$ cat src/rtl/video_src_sched.sv
// video_src_sched: frame-synchronous source scheduler for the display video path.
// It selects between the camera stream and the colour-bar test pattern, switches only
// on vsync rising edges, and drops to a safe state when the chosen source stops
// producing frames.
// Optional build macro: FRAME_CNT_EN adds a 16-bit count of forwarded frames on
// o_frame_cnt. Without it, o_frame_cnt is tied to zero.
module video_src_sched #(
  parameter logic [23:0] TIMEOUT_CYC = 24'd2_000_000,
  parameter int          TCW         = 24
) (
  input  logic        i_clk,
  input  logic        i_rst_n,
  input  logic [1:0]  i_src_sel,
  output logic        o_cam_en,
  output logic        o_tpg_en,
  input  logic        i_cam_hs,
  input  logic        i_cam_vs,
  input  logic        i_cam_de,
  input  logic [7:0]  i_cam_data,
  input  logic        i_tpg_hs,
  input  logic        i_tpg_vs,
  input  logic        i_tpg_de,
  input  logic [7:0]  i_tpg_data,
  output logic        o_out_hs,
  output logic        o_out_vs,
  output logic        o_out_de,
  output logic [7:0]  o_out_data,
  output logic [1:0]  o_active_src,
  output logic        o_busy,
  output logic        o_fault,
  output logic [15:0] o_frame_cnt
);

  typedef enum logic [2:0] {
    S_OFF,
    S_WAIT,
    S_RUN,
    S_DRAIN,
    S_FAULT
  } state_t;

  // The watchdog stops at this value, so it can never wrap back to zero.
  localparam logic [TCW-1:0] WD_LAST = TCW'(TIMEOUT_CYC - 24'd1);

  state_t         r_state;
  state_t         w_next_state;
  logic [1:0]     r_target;
  logic [1:0]     w_next_target;
  logic           r_wait_new;
  logic           w_next_wait_new;
  logic [TCW-1:0] r_wdog;
  logic [TCW-1:0] w_next_wdog;
  logic [TCW-1:0] w_wdog_inc;
  logic           r_cam_vs_q;
  logic           r_tpg_vs_q;
  logic           w_cam_fs;
  logic           w_tpg_fs;
  logic           w_tgt_fs;
  logic           w_timeout;
  logic           w_sel_valid;
  logic           w_src_on;
  logic [1:0]     w_fwd_src;
  logic           r_out_hs;
  logic           r_out_vs;
  logic           r_out_de;
  logic [7:0]     r_out_data;
  logic [1:0]     r_active;

  assign w_cam_fs    = i_cam_vs & ~r_cam_vs_q;
  assign w_tpg_fs    = i_tpg_vs & ~r_tpg_vs_q;
  assign w_tgt_fs    = (r_target == 2'd1) ? w_cam_fs :
                       (r_target == 2'd2) ? w_tpg_fs : 1'b0;
  assign w_timeout   = (r_wdog == WD_LAST);
  assign w_wdog_inc  = w_timeout ? r_wdog : r_wdog + TCW'(1);
  assign w_sel_valid = (i_src_sel == 2'd1) || (i_src_sel == 2'd2);

  // One-cycle copies of both vsyncs for rising-edge detection; no reset needed.
  always_ff @(posedge i_clk) begin
    r_cam_vs_q <= i_cam_vs;
    r_tpg_vs_q <= i_tpg_vs;
  end

  // State, target, first-WAIT-cycle flag and watchdog registers.
  always_ff @(posedge i_clk) begin
    if (!i_rst_n) begin
      r_state    <= S_OFF;
      r_target   <= 2'd0;
      r_wait_new <= 1'b0;
      r_wdog     <= '0;
    end else begin
      r_state    <= w_next_state;
      r_target   <= w_next_target;
      r_wait_new <= w_next_wait_new;
      r_wdog     <= w_next_wdog;
    end
  end

  // Next-state logic. The first WAIT cycle after a (re)target keeps enables low,
  // which guarantees a gap of at least one cycle between the two sources.
  always_comb begin
    w_next_state    = r_state;
    w_next_target   = r_target;
    w_next_wait_new = 1'b0;
    w_next_wdog     = w_wdog_inc;
    case (r_state)
      S_OFF: begin
        w_next_wdog = '0;
        if (w_sel_valid) begin
          w_next_state    = S_WAIT;
          w_next_target   = i_src_sel;
          w_next_wait_new = 1'b1;
        end
      end
      S_WAIT: begin
        if (!w_sel_valid) begin
          w_next_state = S_OFF;
          w_next_wdog  = '0;
        end else if (i_src_sel != r_target) begin
          w_next_target   = i_src_sel;
          w_next_wait_new = 1'b1;
          w_next_wdog     = '0;
        end else if (w_tgt_fs && !r_wait_new) begin
          w_next_state = S_RUN;
          w_next_wdog  = '0;
        end else if (w_timeout) begin
          w_next_state = S_FAULT;
        end
      end
      S_RUN: begin
        if (w_tgt_fs) begin
          w_next_wdog = '0;
        end
        if (w_timeout && !w_tgt_fs) begin
          w_next_state = S_FAULT;
        end else if (i_src_sel != r_target) begin
          w_next_state = S_DRAIN;
        end
      end
      S_DRAIN: begin
        if (i_src_sel == r_target) begin
          w_next_state = S_RUN;
          if (w_tgt_fs) begin
            w_next_wdog = '0;
          end
        end else if (w_tgt_fs || w_timeout) begin
          w_next_wdog = '0;
          if (w_sel_valid) begin
            w_next_state    = S_WAIT;
            w_next_target   = i_src_sel;
            w_next_wait_new = 1'b1;
          end else begin
            w_next_state = S_OFF;
          end
        end
      end
      S_FAULT: begin
        w_next_wdog = '0;
        if (!w_sel_valid) begin
          w_next_state = S_OFF;
        end
      end
      default: begin
        w_next_state = S_OFF;
        w_next_wdog  = '0;
      end
    endcase
  end

  // A source is forwarded only when the next state is RUN or DRAIN. This drops
  // the closing vsync edge of a drain and admits the opening edge of a new frame.
  assign w_fwd_src = ((w_next_state == S_RUN) || (w_next_state == S_DRAIN)) ? r_target : 2'd0;

  // Registered output mux, which gives one clock of latency from the chosen source.
  always_ff @(posedge i_clk) begin
    if (!i_rst_n) begin
      r_out_hs   <= 1'b0;
      r_out_vs   <= 1'b0;
      r_out_de   <= 1'b0;
      r_out_data <= 8'd0;
      r_active   <= 2'd0;
    end else begin
      case (w_fwd_src)
        2'd1: begin
          r_out_hs   <= i_cam_hs;
          r_out_vs   <= i_cam_vs;
          r_out_de   <= i_cam_de;
          r_out_data <= i_cam_data;
        end
        2'd2: begin
          r_out_hs   <= i_tpg_hs;
          r_out_vs   <= i_tpg_vs;
          r_out_de   <= i_tpg_de;
          r_out_data <= i_tpg_data;
        end
        default: begin
          r_out_hs   <= 1'b0;
          r_out_vs   <= 1'b0;
          r_out_de   <= 1'b0;
          r_out_data <= 8'd0;
        end
      endcase
      r_active <= w_fwd_src;
    end
  end

`ifdef FRAME_CNT_EN
  logic [15:0] r_frame_cnt;

  // Count each forwarded frame start. The counter wraps naturally and clears only on reset.
  always_ff @(posedge i_clk) begin
    if (!i_rst_n) begin
      r_frame_cnt <= 16'd0;
    end else if ((w_fwd_src != 2'd0) && w_tgt_fs) begin
      r_frame_cnt <= r_frame_cnt + 16'd1;
    end
  end

  assign o_frame_cnt = r_frame_cnt;
`else
  assign o_frame_cnt = 16'd0;
`endif

  assign w_src_on     = (r_state == S_RUN) || (r_state == S_DRAIN) ||
                        ((r_state == S_WAIT) && !r_wait_new);
  assign o_cam_en     = w_src_on && (r_target == 2'd1);
  assign o_tpg_en     = w_src_on && (r_target == 2'd2);
  assign o_busy       = (r_state == S_WAIT) || (r_state == S_DRAIN);
  assign o_fault      = (r_state == S_FAULT);
  assign o_out_hs     = r_out_hs;
  assign o_out_vs     = r_out_vs;
  assign o_out_de     = r_out_de;
  assign o_out_data   = r_out_data;
  assign o_active_src = r_active;

endmodule

$ cat config.mk
export PLATFORM = ihp-sg13g2
export DESIGN_NAME = video_src_sched
export DESIGN_NICKNAME = d
export VERILOG_FILES = /design/src/rtl/video_src_sched.sv
export SDC_FILE = /design/constraint.sdc
export NUM_CORES = 1
export LEC_CHECK = 0
export BUFFER_PORTS_ARGS = -buffer_cell sg13g2_buf_2
export CAP_MARGIN = 10
export CORE_UTILIZATION = 55
export DETAILED_ROUTE_END_ITERATION = 8
export GPL_TIMING_DRIVEN = 0
export PLACE_DENSITY = 0.81
export SLEW_MARGIN = 40
export SYNTH_ARGS = -nofsm -noshare
export SYNTH_HDL_FRONTEND = slang
export SYNTH_SLANG_ARGS = --single-unit
export TNS_END_PERCENT = 1
$ cat constraint.sdc
create_clock -name i_clk -period 1.65 [get_ports i_clk]
set_input_delay 0.165 -clock i_clk [delete_from_list [all_inputs] [get_ports i_clk]]
set_output_delay 0.165 -clock i_clk [all_outputs]
set_load 0.01 [all_outputs]
# After elaboration in Yosys (flattened, before gate mapping)
# Index checks and enable logic that the tools add are counted.
[totals]
word_cells = 90
mem_bits_rw = 0
latch_bits = 0
in_bits = 26
mem_bits_ro = 0
n_memories = 0
regBits = 45
[op_classes]
reduce_logical = 16
mux = 39
mul = 0
n_shift = 0
n_lt_le_gt_ge = 0
add_sub_neg = 1
div = 0
n_eq_ne = 19
n_bitwise = 4
[ops]
columns = ["operator", "count"]
rows = [
  ["$mux 24", 7],
  ["$pmux 24 s3", 1],
  ["$mux 3", 10],
  ["$add 24x1->24 const B", 1],
  ["$eq 24x21->1 const B", 1],
  ["$pmux 8 s2", 1],
  ["$pmux 3 s5", 1],
  ["$eq 3x2->1 const B", 4],
  ["$mux 2", 6],
  ["$mux 1", 8],
  ["$ne 2x2->1 const B", 4],
  ["$eq 2x1->1 const B", 3],
  ["$eq 2x2->1 const B", 3],
  ["$logic_or 1x1->1", 6],
  ["$pmux 1 s2", 3],
  ["$pmux 2 s3", 1],
  ["$logic_and 1x1->1", 5],
  ["$reduce_and 5->1", 1],
  ["$eq 3x1->1 const B", 1],
  ["$eq 3x3->1 const B", 1],
  ["$logic_not 3->1", 1],
  ["$pmux 1 s3", 1],
  ["$reduce_bool 3->1", 1],
  ["$and 1x1->1", 2],
  ["other kinds (4)", 6],
]

# Logic depth before layout (Yosys ltp)
# Gate-level depths: netlist of run 1.
[depth]
depth_word = 14
depth_mapped = 8
mapped_depth_nobuf = 5

# Worst setup path after synthesis of run 1
# No wires, ideal clock.
[synth_timing]
kind = "register to register"
from = "register r_wdog[1]"
to = "register r_target[1]"
setup_time_ns = 0.122
slack_ns = 0.363
path_buffers = 0
stages_incl_launch_ff = 6
arrival_ns = 1.165
cell_sequence = "dfrbpq_1 nand4_1 nor2_2 nand3_1 a221oi_1 mux2_1"
[synth_between]
elab_chain_cells = 4
[synth_lines]
columns = ["element", "line", "source"]
rows = [
  ["from (decl)", "51", "logic [TCW-1:0] r_wdog;"],
  ["from (signal assigned)", "94", "r_wdog <= w_next_wdog;"],
  ["$eq 24x21->1", "73", "assign w_timeout = (r_wdog == WD_LAST);"],
  ["$logic_or 1x1->1", "145", "end else if (w_tgt_fs || w_timeout) begin"],
  ["$ne 2x2->1 (no line)", "n/a", ""],
  ["$reduce_and 5->1 (no line)", "n/a", ""],
  ["to (signal assigned)", "92", "r_target <= w_next_target;"],
  ["to (decl)", "47", "logic [1:0] r_target;"],
]
# No other way between the ends.
# A chain may end at the register's enable or synchronous reset.

# Final worst setup path of run 1
[layout_timing]
from = "register r_wdog[14]"
to = "register r_target[1]"
# Same word-level chain as after synthesis.

==> metrics, run 1 <==
total routing resource utilization after global routing=7.48%; Cell Chain, Critical Path=or4_1, nor4_2, buf_2, nand3_1, buf_1, a221oi_1, mux2_1; routed length on Metal3=3.33 mm; most frequent cell after synthesis=dfrbpq_1; core area=0.00789 sq mm; Peak supply drop=2840 uV; deepest level of the CTS H-tree=3; num ports=59; Worst Setup Start Kind=flop; dominant cell type by area after synthesis=dfrbpq_1; number of DRC violations after detailed-routing iteration 0=142; Hold Buf Count CTS=0; number of rows in the core area=23; share of final-layout standard cells stronger than drive strength 1=15.3%; detailed-routed wire length on Metal4=199 microns; number of max-fanout violations in the final report=0; utilization of the core after routing=71.7%; remaining global-route overflow=0; class of the most critical setup path=flop to flop; number of tap cells inserted=0; horizontal die dimension=126 microns; register share of total power=71.3%; Synth Register Bits=45; Pre-Repair DR Iteration Count=4; NumNets Final=442; parity-gate share of the synthesized area counting xor and xnor cells=6.05%; main combinational cell family by area after synthesis=simple AND/OR/NAND/NOR gates; endpoint required time on the critical path=1.76 ns; RSZ-0062 raised after global routing=true; buffer and inverter count on the worst path=2; initial antenna violation count=0; Total Routed Length=8.29 mm; Reg clk slew, reported paths=0.04 ns; power density of the placed cells=370 mW/mm^2; count of max-cap constraint violations=0; Final Hold Fails=0; clock tree from TritonCTS=built; final-layout worst hold slack=0.0307 ns; number of library cell types mapped by synthesis=35; Die Footprint=0.0159 sq mm; Post-Layout Inst Area=0.00565 sq mm; CTS Root Cell=buf_4; top metal layer carrying routed signals=Metal4; sum of routed wire segments on Metal2=4.76 mm; post-detailed-route count of antenna-violating nets=0; number of remaining DRC errors=0; Detailed Place HPWL=6.54 mm; wire length of the first global-routing pass=13.3 mm; mean area per synthesized cell=15.9 sq um; diodes inserted=0; Critical Path Sink Type=flop; area growth from synthesis to final layout=23.9%; Least-Margin Pin Slew=0.277 ns; leading post-synthesis cells by cell area=dfrbpq_1 (48%), a21oi_1 (4.8%), nor3_1 (4.4%), buf_1 (4.3%), xnor2_1 (4.1%); number of I/O port buffers=41; Switching Share=15.8%; internal power=1.76 mW; height of the die=126 microns; number of global-route vias before repair=2241; Crit path arrival time=1.71 ns; Yosys warning total=1; commonest cells in the synthesized netlist=dfrbpq_1 (45), buf_1 (27), a21oi_1 (24); Cells after Synth=287; effective utilization at floorplan=57.8%; Hold Crit Class=primary input to flop; DR WL/cell=19.9 microns; clock network latency to the later pin of the worst-skew pair=0.23 ns; part of the total power dissipated in the clock network=21.0%; max-slew violation count=0; cts bufs inserted=9; CTS sink cnt=45; post-route minimum period=1.60 ns; most used flip-flop cell after synthesis=dfrbpq_1; netlist area before placement=0.00456 sq mm; maximum clock path buffer count=2; Max Fclk=626 MHz; post-layout total power=2.09 mW; largest net degree at the start of global routing=9; part of the Yosys area used for sequential elements=48.3%; Vias=2193; part of the total power dissipated in combinational logic=7.7%; total placed instance area=0.00544 sq mm; compound-gate portion of the synthesized area=11.4%; family with the most delay on the worst path=simple AND/OR/NAND/NOR gates; longest individual stage delay on the worst path=0.26 ns; worst max-slew margin expressed relative to the limit=89.0%; RePlAce Congestion=0.527; Via-to-Cell Ratio=5.26; switching pwr=331 uW; result of the run=finished clean; simple-gate share of the synthesized area=26.1%; leak pwr=165 nW; Max stage delay cell, worst path=a221oi_1; crit share post-route=96.9%; final setup skew=0.00794 ns; mux cell area share after synthesis=1.19%; crit-path max FO=4; count of endpoints failing setup in the final report=0; top cell type's share of synthesized area=48.3%
==> flip-flops by register name (all words and copies together), names as in the netlist <==
signal        flops
r_tpg_vs_q        1
r_cam_vs_q        1
o_out_hs          1
r_target          2
r_wdog           24
r_state           3
r_wait_new        1
o_out_data        8
o_out_vs          1
o_active_src      2
o_out_de          1
==> layer usage <==
metal | track usage [%] | vias to the layer above
Metal4 | 0 | 0
Metal5 | 0 | -
Metal2 | 20.3 | 939
Metal3 | 10.8 | 41
Metal1 | - | 1213
==> power by group through the flow <==
stage                     combinational [mW]  sequential, mW  clock [mW]
after floorplan                        0.110            1.51           0
after global placement                 0.149            1.51           0
after detailed placement               0.154            1.51           0
after CTS                              0.155            1.49       0.456
after global routing                   0.180            1.49       0.498
final                                  0.160            1.49       0.439
==> cell type report <==
class,instances,area (sq um)
fillers,380,2240
flip-flops and latches,45,2200
multi-input cells,200,2050
repair buffers,59,508
tie cells,61,443
plain buffers,31,252
clock buffers,9,131
inverters,9,49.0
clock inverters,3,16.3
==> cells by family after synthesis <==
logic type | count (synthesis)
buf+inv | 40
mux | 3
xor+xnor | 19
simple gates | 126
flops | 45
other cells | 2
compound gates | 52
==> placed cells by master (no fill, tap or decap), drive strengths merged <==
| cell | Yosys | layout |
|---|---|---|
| a21oi | 24 | 24 |
| inv | 9 | 12 |
| and2 | 12 | 12 |
| nor2b | 7 | 7 |
| or2 | 2 | 2 |
| tiehi | 1 | 45 |
| xnor2 | 13 | 13 |
| nor3 | 23 | 23 |
| buf | 31 | 99 |
| nand4 | 6 | 6 |
| and4 | 5 | 5 |
| nor2 | 18 | 18 |
| and3 | 5 | 5 |
| xor2 | 6 | 6 |
| or4 | 1 | 1 |
| or3 | 3 | 3 |
| a22oi | 11 | 11 |
| nand2 | 14 | 14 |
| dfrbpq | 45 | 45 |
| a221oi | 4 | 4 |
| tielo | 1 | 16 |
| mux2 | 3 | 3 |
| a21o | 2 | 2 |
| nand2b | 16 | 16 |
| o21ai | 11 | 11 |
| nor4 | 4 | 4 |
| nand3 | 10 | 10 |
==> per-stage QoR <==
step,setup WS [ns],cells,setup TNS [ns]
after floorplan,0.363,346,0
after global placement,0.0918,387,0
after detailed placement,-0.101,398,-0.705
after CTS,0.0388,412,0
after global routing,-0.0509,417,-0.0890
final,0.0514,417,0
==> worst paths after layout <==
kind	start	end	slack (ns)	depth (start not counted)
setup / recovery	r_wdog[14]$_SDFF_PN0_	r_target[1]$_SDFFE_PN0P_	0.05	7
hold / removal	i_tpg_vs	r_tpg_vs_q$_DFF_P_	0.03	1
setup reg to reg	r_wdog[14]$_SDFF_PN0_	r_target[1]$_SDFFE_PN0P_	0.05	7
hold reg to reg	r_wdog[23]$_SDFF_PN0_	r_wdog[23]$_SDFF_PN0_	0.33	2
==> timing repair <==
| item | in CTS | in global routing |
|---|---|---|
| gates resized for setup | 0 | 4 |
| setup buffers | 2 | 5 |
| hold endpoints to repair | 0 | 0 |
| setup endpoints to repair | 11 | 19 |
| pin swaps | 1 | 3 |
Power figures use the tool's default switching activity.
==> run 2, diff against run 1 <==
--- a/config.mk
+++ b/config.mk
@@ -11,6 +11,7 @@
 export DETAILED_ROUTE_END_ITERATION = 8
 export GPL_TIMING_DRIVEN = 0
 export PLACE_DENSITY = 0.81
+export RECOVER_POWER = 50
 export SLEW_MARGIN = 40
 export SYNTH_ARGS = -nofsm -noshare
 export SYNTH_HDL_FRONTEND = slang
==> run 2 against run 1 <==
Against the previous run: total power barely moved; cell count unchanged; sequential power about the same; combinational power about the same; highest routed layer unchanged.
==> metrics, run 2 (same netlist as run 1, synthesis figures left out) <==
largest net degree at the start of global routing=9; post-detailed-route count of antenna-violating nets=0; RePlAce Congestion=0.527; Worst Setup Start Kind=flop; number of max-fanout violations in the final report=0; Min-Delay Path Depth=1; Max Fclk=626 MHz; crit-path max FO=4; NumNets Final=442; Peak supply drop=2840 uV; clock tree from TritonCTS=built; class of the most critical setup path=flop to flop; wire length of the first global-routing pass=13.3 mm; most frequent standard cell in the layout excluding fill and tap cells=buf_1; num ports=59; share of final-layout standard cells stronger than drive strength 1=11.3%; total routing resource utilization after global routing=7.48%; deepest level of the CTS H-tree=3; height of the die=126 microns; total placed instance area=0.00544 sq mm; register containing the most flip-flops in the final layout=r_wdog; Hold Crit Class=primary input to flop; RSZ-0062 raised after global routing=true; total number of cells along the worst setup path=7; number of remaining DRC errors=0; Hold Buf Count CTS=0; placed cell count=398; count of max-cap constraint violations=0; horizontal die dimension=126 microns; max-slew violation count=0; diodes inserted=0; clock network latency to the later pin of the worst-skew pair=0.23 ns; Reg clk slew, reported paths=0.04 ns; Pre-Repair DR Iteration Count=4; Max stage delay cell, worst path=a221oi_1; utilization of the core after routing=71.3%; Critical Path Sink Type=flop; area growth from synthesis to final layout=23.2%; number of DRC violations after detailed-routing iteration 0=139; internal power=1.76 mW; crit share post-route=96.9%; part of the total power dissipated in the clock network=21.0%; Total Routed Length=8.26 mm; post-route minimum period=1.60 ns; final setup slack of the worst path=0.0514 ns; CTS sink cnt=45; number of tap cells inserted=0; family with the most delay on the worst path=simple AND/OR/NAND/NOR gates; power density of the placed cells=372 mW/mm^2; Least-Margin Pin Slew=0.277 ns; CTS Root Cell=buf_4; result of the run=finished clean; flip-flop count of the largest register, all copies and words added=24; Die Footprint=0.0159 sq mm; Vias=2197; post-route insts no fill=417; number of global-route vias before repair=2241; commonest non-fill, non-tap cells in the layout=buf_1 (59), dfrbpq_1 (45), tiehi (45); cts bufs inserted=9; number of I/O port buffers=41; initial antenna violation count=0; part of the total power dissipated in combinational logic=7.6%; Via-to-Cell Ratio=5.27; pre-CTS setup slack=-0.101 ns; register share of total power=71.4%; remaining global-route overflow=0; leak pwr=164 nW; buffer and inverter count on the worst path=2; count of endpoints failing setup in the final report=0; switching pwr=331 uW; effective utilization at floorplan=57.8%; maximum clock path buffer count=2; number of rows in the core area=23; Cell Chain, Critical Path=or4_1, nor4_2, buf_2, nand3_1, buf_1, a221oi_1, mux2_1; post-layout total power=2.09 mW; number of cells on the worst reg-to-reg path=7; Post-Layout Inst Area=0.00562 sq mm; Crit path arrival time=1.71 ns; longest individual stage delay on the worst path=0.26 ns; DR WL/cell=19.8 microns; Final Hold Fails=0; core area=0.00789 sq mm; Detailed Place HPWL=6.54 mm; endpoint required time on the critical path=1.76 ns; final setup skew=0.00795 ns; Switching Share=15.8%; worst max-slew margin expressed relative to the limit=89.0%
## run 2: metrics by stage
| stage | TNS [ns] | hold WS (ns) |
|---|---|---|
| 2_1_floorplan | 0 | 0.197 |
| 3_3_place_gp | 0 | 0.263 |
| 3_5_place_dp | -0.705 | 0.264 |
| 4_1_cts | 0 | 0.0178 |
| 5_1_grt | -0.0890 | 0.00699 |
| 6_report | 0 | 0.0299 |
## run 2: worst register-to-register path, stage by stage (launching register included)
cell	delay [ns]
dfrbpq_1	0.22
or4_1	0.23
nor4_2	0.18
buf_2	0.14
nand3_1	0.11
buf_1	0.12
a221oi_1	0.26
mux2_1	0.22
## run 2: cell type report
type / count / area (sq um)
Clock buffer: 9 / 131
Clock inverter: 3 / 16.3
Buffer: 31 / 252
Sequential cell: 45 / 2200
Multi-Input combinational cell: 200 / 2050
Inverter: 9 / 49.0
Fill cell: 388 / 2270
Timing Repair Buffer: 59 / 477
Tie cell: 61 / 443
## run 2: power by group through the flow
stage	clock, mW	sequential (mW)	combinational, mW
finish	0.439	1.49	0.159
detailed placement	0	1.51	0.154
global placement	0	1.51	0.149
CTS	0.456	1.49	0.155
global route	0.498	1.49	0.179
floorplan	0	1.51	0.110
## run 2: what timing repair did
action / in CTS / in global routing
setup buffers: 2 / 5
setup endpoints to repair: 11 / 19
pin swaps: 1 / 3
resized for setup: 0 / 4
## run 2: path summary, 6_finish.rpt
path	from	to	slack (ns)
worst max-delay path	r_wdog[14]$_SDFF_PN0_	r_target[1]$_SDFFE_PN0P_	0.05
worst min-delay path	i_tpg_vs	r_tpg_vs_q$_DFF_P_	0.03
worst min register to register	r_wdog[23]$_SDFF_PN0_	r_wdog[23]$_SDFF_PN0_	0.33
worst max register to register	r_wdog[14]$_SDFF_PN0_	r_target[1]$_SDFFE_PN0P_	0.05
## run 2: routing by layer
metal | GRT usage [%] | wire length (microns)
Metal5 | 0 | 0
Metal4 | 0 | 202
Metal3 | 10.8 | 3320
Metal2 | 20.3 | 4730
==> run 3, diff against run 2 <==
--- a/config.mk
+++ b/config.mk
@@ -7,6 +7,7 @@
 export LEC_CHECK = 0
 export BUFFER_PORTS_ARGS = -buffer_cell sg13g2_buf_2
 export CAP_MARGIN = 10
+export CORE_ASPECT_RATIO = 2
 export CORE_UTILIZATION = 55
 export DETAILED_ROUTE_END_ITERATION = 8
 export GPL_TIMING_DRIVEN = 0
==> run 3 against run 2 <==
Against the previous run: flip-flop and latch count unchanged; clock skew is 0.0026 ns lower; count of clock-buffer cells in the layout did not move; global-route usage up 0.38 points; critical path type unchanged.
==> metrics, run 3 (same netlist as run 1, synthesis figures left out) <==
cts bufs inserted=9; CTS sink cnt=45; number of tap cells inserted=0; source of the worst hold timing path=i_rst_n; worst-case register-to-register setup slack=0.11 ns; leak pwr=160 nW; r2r startpoint=r_wdog[17]$_SDFF_PN0_; maximum clock path buffer count=2; Total Routed Length=8.72 mm; Least-Margin Pin Slew=0.265 ns; effective utilization at floorplan=57.3%; height of the die=164 microns; Die Footprint=0.0163 sq mm; launch point of the critical path=r_wdog[17]$_SDFF_PN0_; endpoint required time on the critical path=1.76 ns; number of remaining DRC errors=0; Final Hold Fails=0; Via-to-Cell Ratio=5.42; utilization of the core after routing=71.1%; number of I/O port buffers=41; NumNets Final=446; remaining global-route overflow=0; commonest non-fill, non-tap cells in the layout=buf_1 (65), dfrbpq_1 (45), tiehi (45); Min-Delay Endpoint=o_out_data[7]$_SDFF_PN0_; area growth from synthesis to final layout=24.1%; Vias=2281; Pre-Repair DR Iteration Count=4; DR WL/cell=20.7 microns; number of rows in the core area=33; endpoint of the worst register-to-register path=r_target[0]$_SDFFE_PN0P_; RePlAce Congestion=0.528; total placed instance area=0.00544 sq mm; Reg clk slew, reported paths=0.05 ns; Detailed Place HPWL=6.91 mm; pre-CTS setup slack=-0.196 ns; result of the run=finished clean; total routing resource utilization after global routing=7.86%; Post-Layout Inst Area=0.00566 sq mm; Critical Path Sink Type=flop; Max Fclk=651 MHz; worst max-slew margin expressed relative to the limit=89.4%; core area=0.00796 sq mm; crit share post-route=93.0%; class of the most critical setup path=flop to flop; Peak supply drop=3190 uV; final setup slack of the worst path=0.115 ns; horizontal die dimension=99.4 microns; largest net degree at the start of global routing=9; Min-Delay Path Depth=3; max-slew violation count=0; num ports=59; count of endpoints failing setup in the final report=0; flip-flop count of the largest register, all copies and words added=24; wire length of the first global-routing pass=13.6 mm; count of max-cap constraint violations=0; initial antenna violation count=0; number of cells on the worst reg-to-reg path=6; power density of the placed cells=372 mW/mm^2; post-detailed-route count of antenna-violating nets=0; CTS Root Cell=buf_4; number of global-route vias before repair=2084; register containing the most flip-flops in the final layout=r_wdog; post-route minimum period=1.54 ns; clock tree from TritonCTS=built; Worst Setup Start Kind=flop; number of DRC violations after detailed-routing iteration 0=146; clock network latency to the later pin of the worst-skew pair=0.22 ns; diodes inserted=0; final setup skew=0.00534 ns; deepest level of the CTS H-tree=3; most frequent standard cell in the layout excluding fill and tap cells=buf_1; # fillers=425; number of max-fanout violations in the final report=0; Hold Crit Class=primary input to flop; share of final-layout standard cells stronger than drive strength 1=10.2%; crit-path max FO=5; Crit path arrival time=1.65 ns
[run 3: changes by cell type in the layout (fill, tap and decap cells not counted)]
| cell | change |
|---|---|
| buf_2 | -4 |
| buf_1 | +6 |
| dlygate4sd3_1 | +2 |
[run 3: how the worst max path moves through the flow]
stage | end | slack, ns
final | r_target[0]$_SDFFE_PN0P_ | 0.11
after global routing | r_wdog[18]$_SDFF_PN0_ | -0.02
after CTS | o_out_data[5]$_SDFF_PN0_ | 0.04
after detailed placement | r_wdog[3]$_SDFF_PN0_ | -0.20
after global placement | r_wdog[3]$_SDFF_PN0_ | 0.02
after floorplan | r_target[1]$_SDFFE_PN0P_ | 0.36
[run 3: layout make-up]
| class | count | area [sq um] | share of cell area, % |
|---|---|---|---|
| inverter | 9 | 49.0 | 0.865 |
| buffer | 31 | 252 | 4.46 |
| timing repair buffer | 63 | 517 | 9.13 |
| clock buffer | 9 | 131 | 2.31 |
| clock inverter | 3 | 16.3 | 0.288 |
| multi-input combinational | 200 | 2050 | 36.2 |
| tie | 61 | 443 | 7.82 |
| sequential | 45 | 2200 | 38.9 |
[run 3: per-stage QoR]
stage	total power [mW]	cells	hold WS, ns	setup TNS [ns]
finish	2.11	421	0.114	0
global route	2.18	421	0.102	-0.0535
CTS	2.10	412	0.0158	0
detailed placement	1.67	398	0.263	-1.89
global placement	1.66	387	0.262	0
floorplan	1.62	346	0.197	0
[run 3: layer usage]
| metal | routed length [microns] | vias up | share of wire [%] | GRT usage [%] |
|---|---|---|---|---|
| Metal5 | 0 | - | 0 | 0 |
| Metal4 | 487 | 0 | 5.6 | 0.0890 |
| Metal3 | 2820 | 78 | 32 | 9.01 |
| Metal2 | 5400 | 975 | 62 | 24.0 |
| Metal1 | - | 1228 | - | - |
[run 3: power breakdown]
part | total [mW] | switching [mW] | internal [mW]
registers | 1.49 | 0.00770 | 1.48
logic | 0.173 | 0.0971 | 0.0763
clock network | 0.442 | 0.236 | 0.206
total | 2.11 | 0.340 | 1.77
[run 3: worst max-delay path, stage by stage, from the launching register on]
cell	delay [ns]
dfrbpq_1	0.24
and4_1	0.23
and4_2	0.24
nand3_1	0.12
buf_1	0.13
a221oi_1	0.25
mux2_1	0.22
[run 3: what timing repair did]
item / 4_1_cts / 5_1_grt
setup buffers: 2 / 7
pin swaps: 0 / 2
resized for setup: 0 / 3
endpoints found under the hold margin: 0 / 2
gates cloned: 0 / 0
endpoints found under the setup margin: 18 / 25
hold buffers: 0 / 2
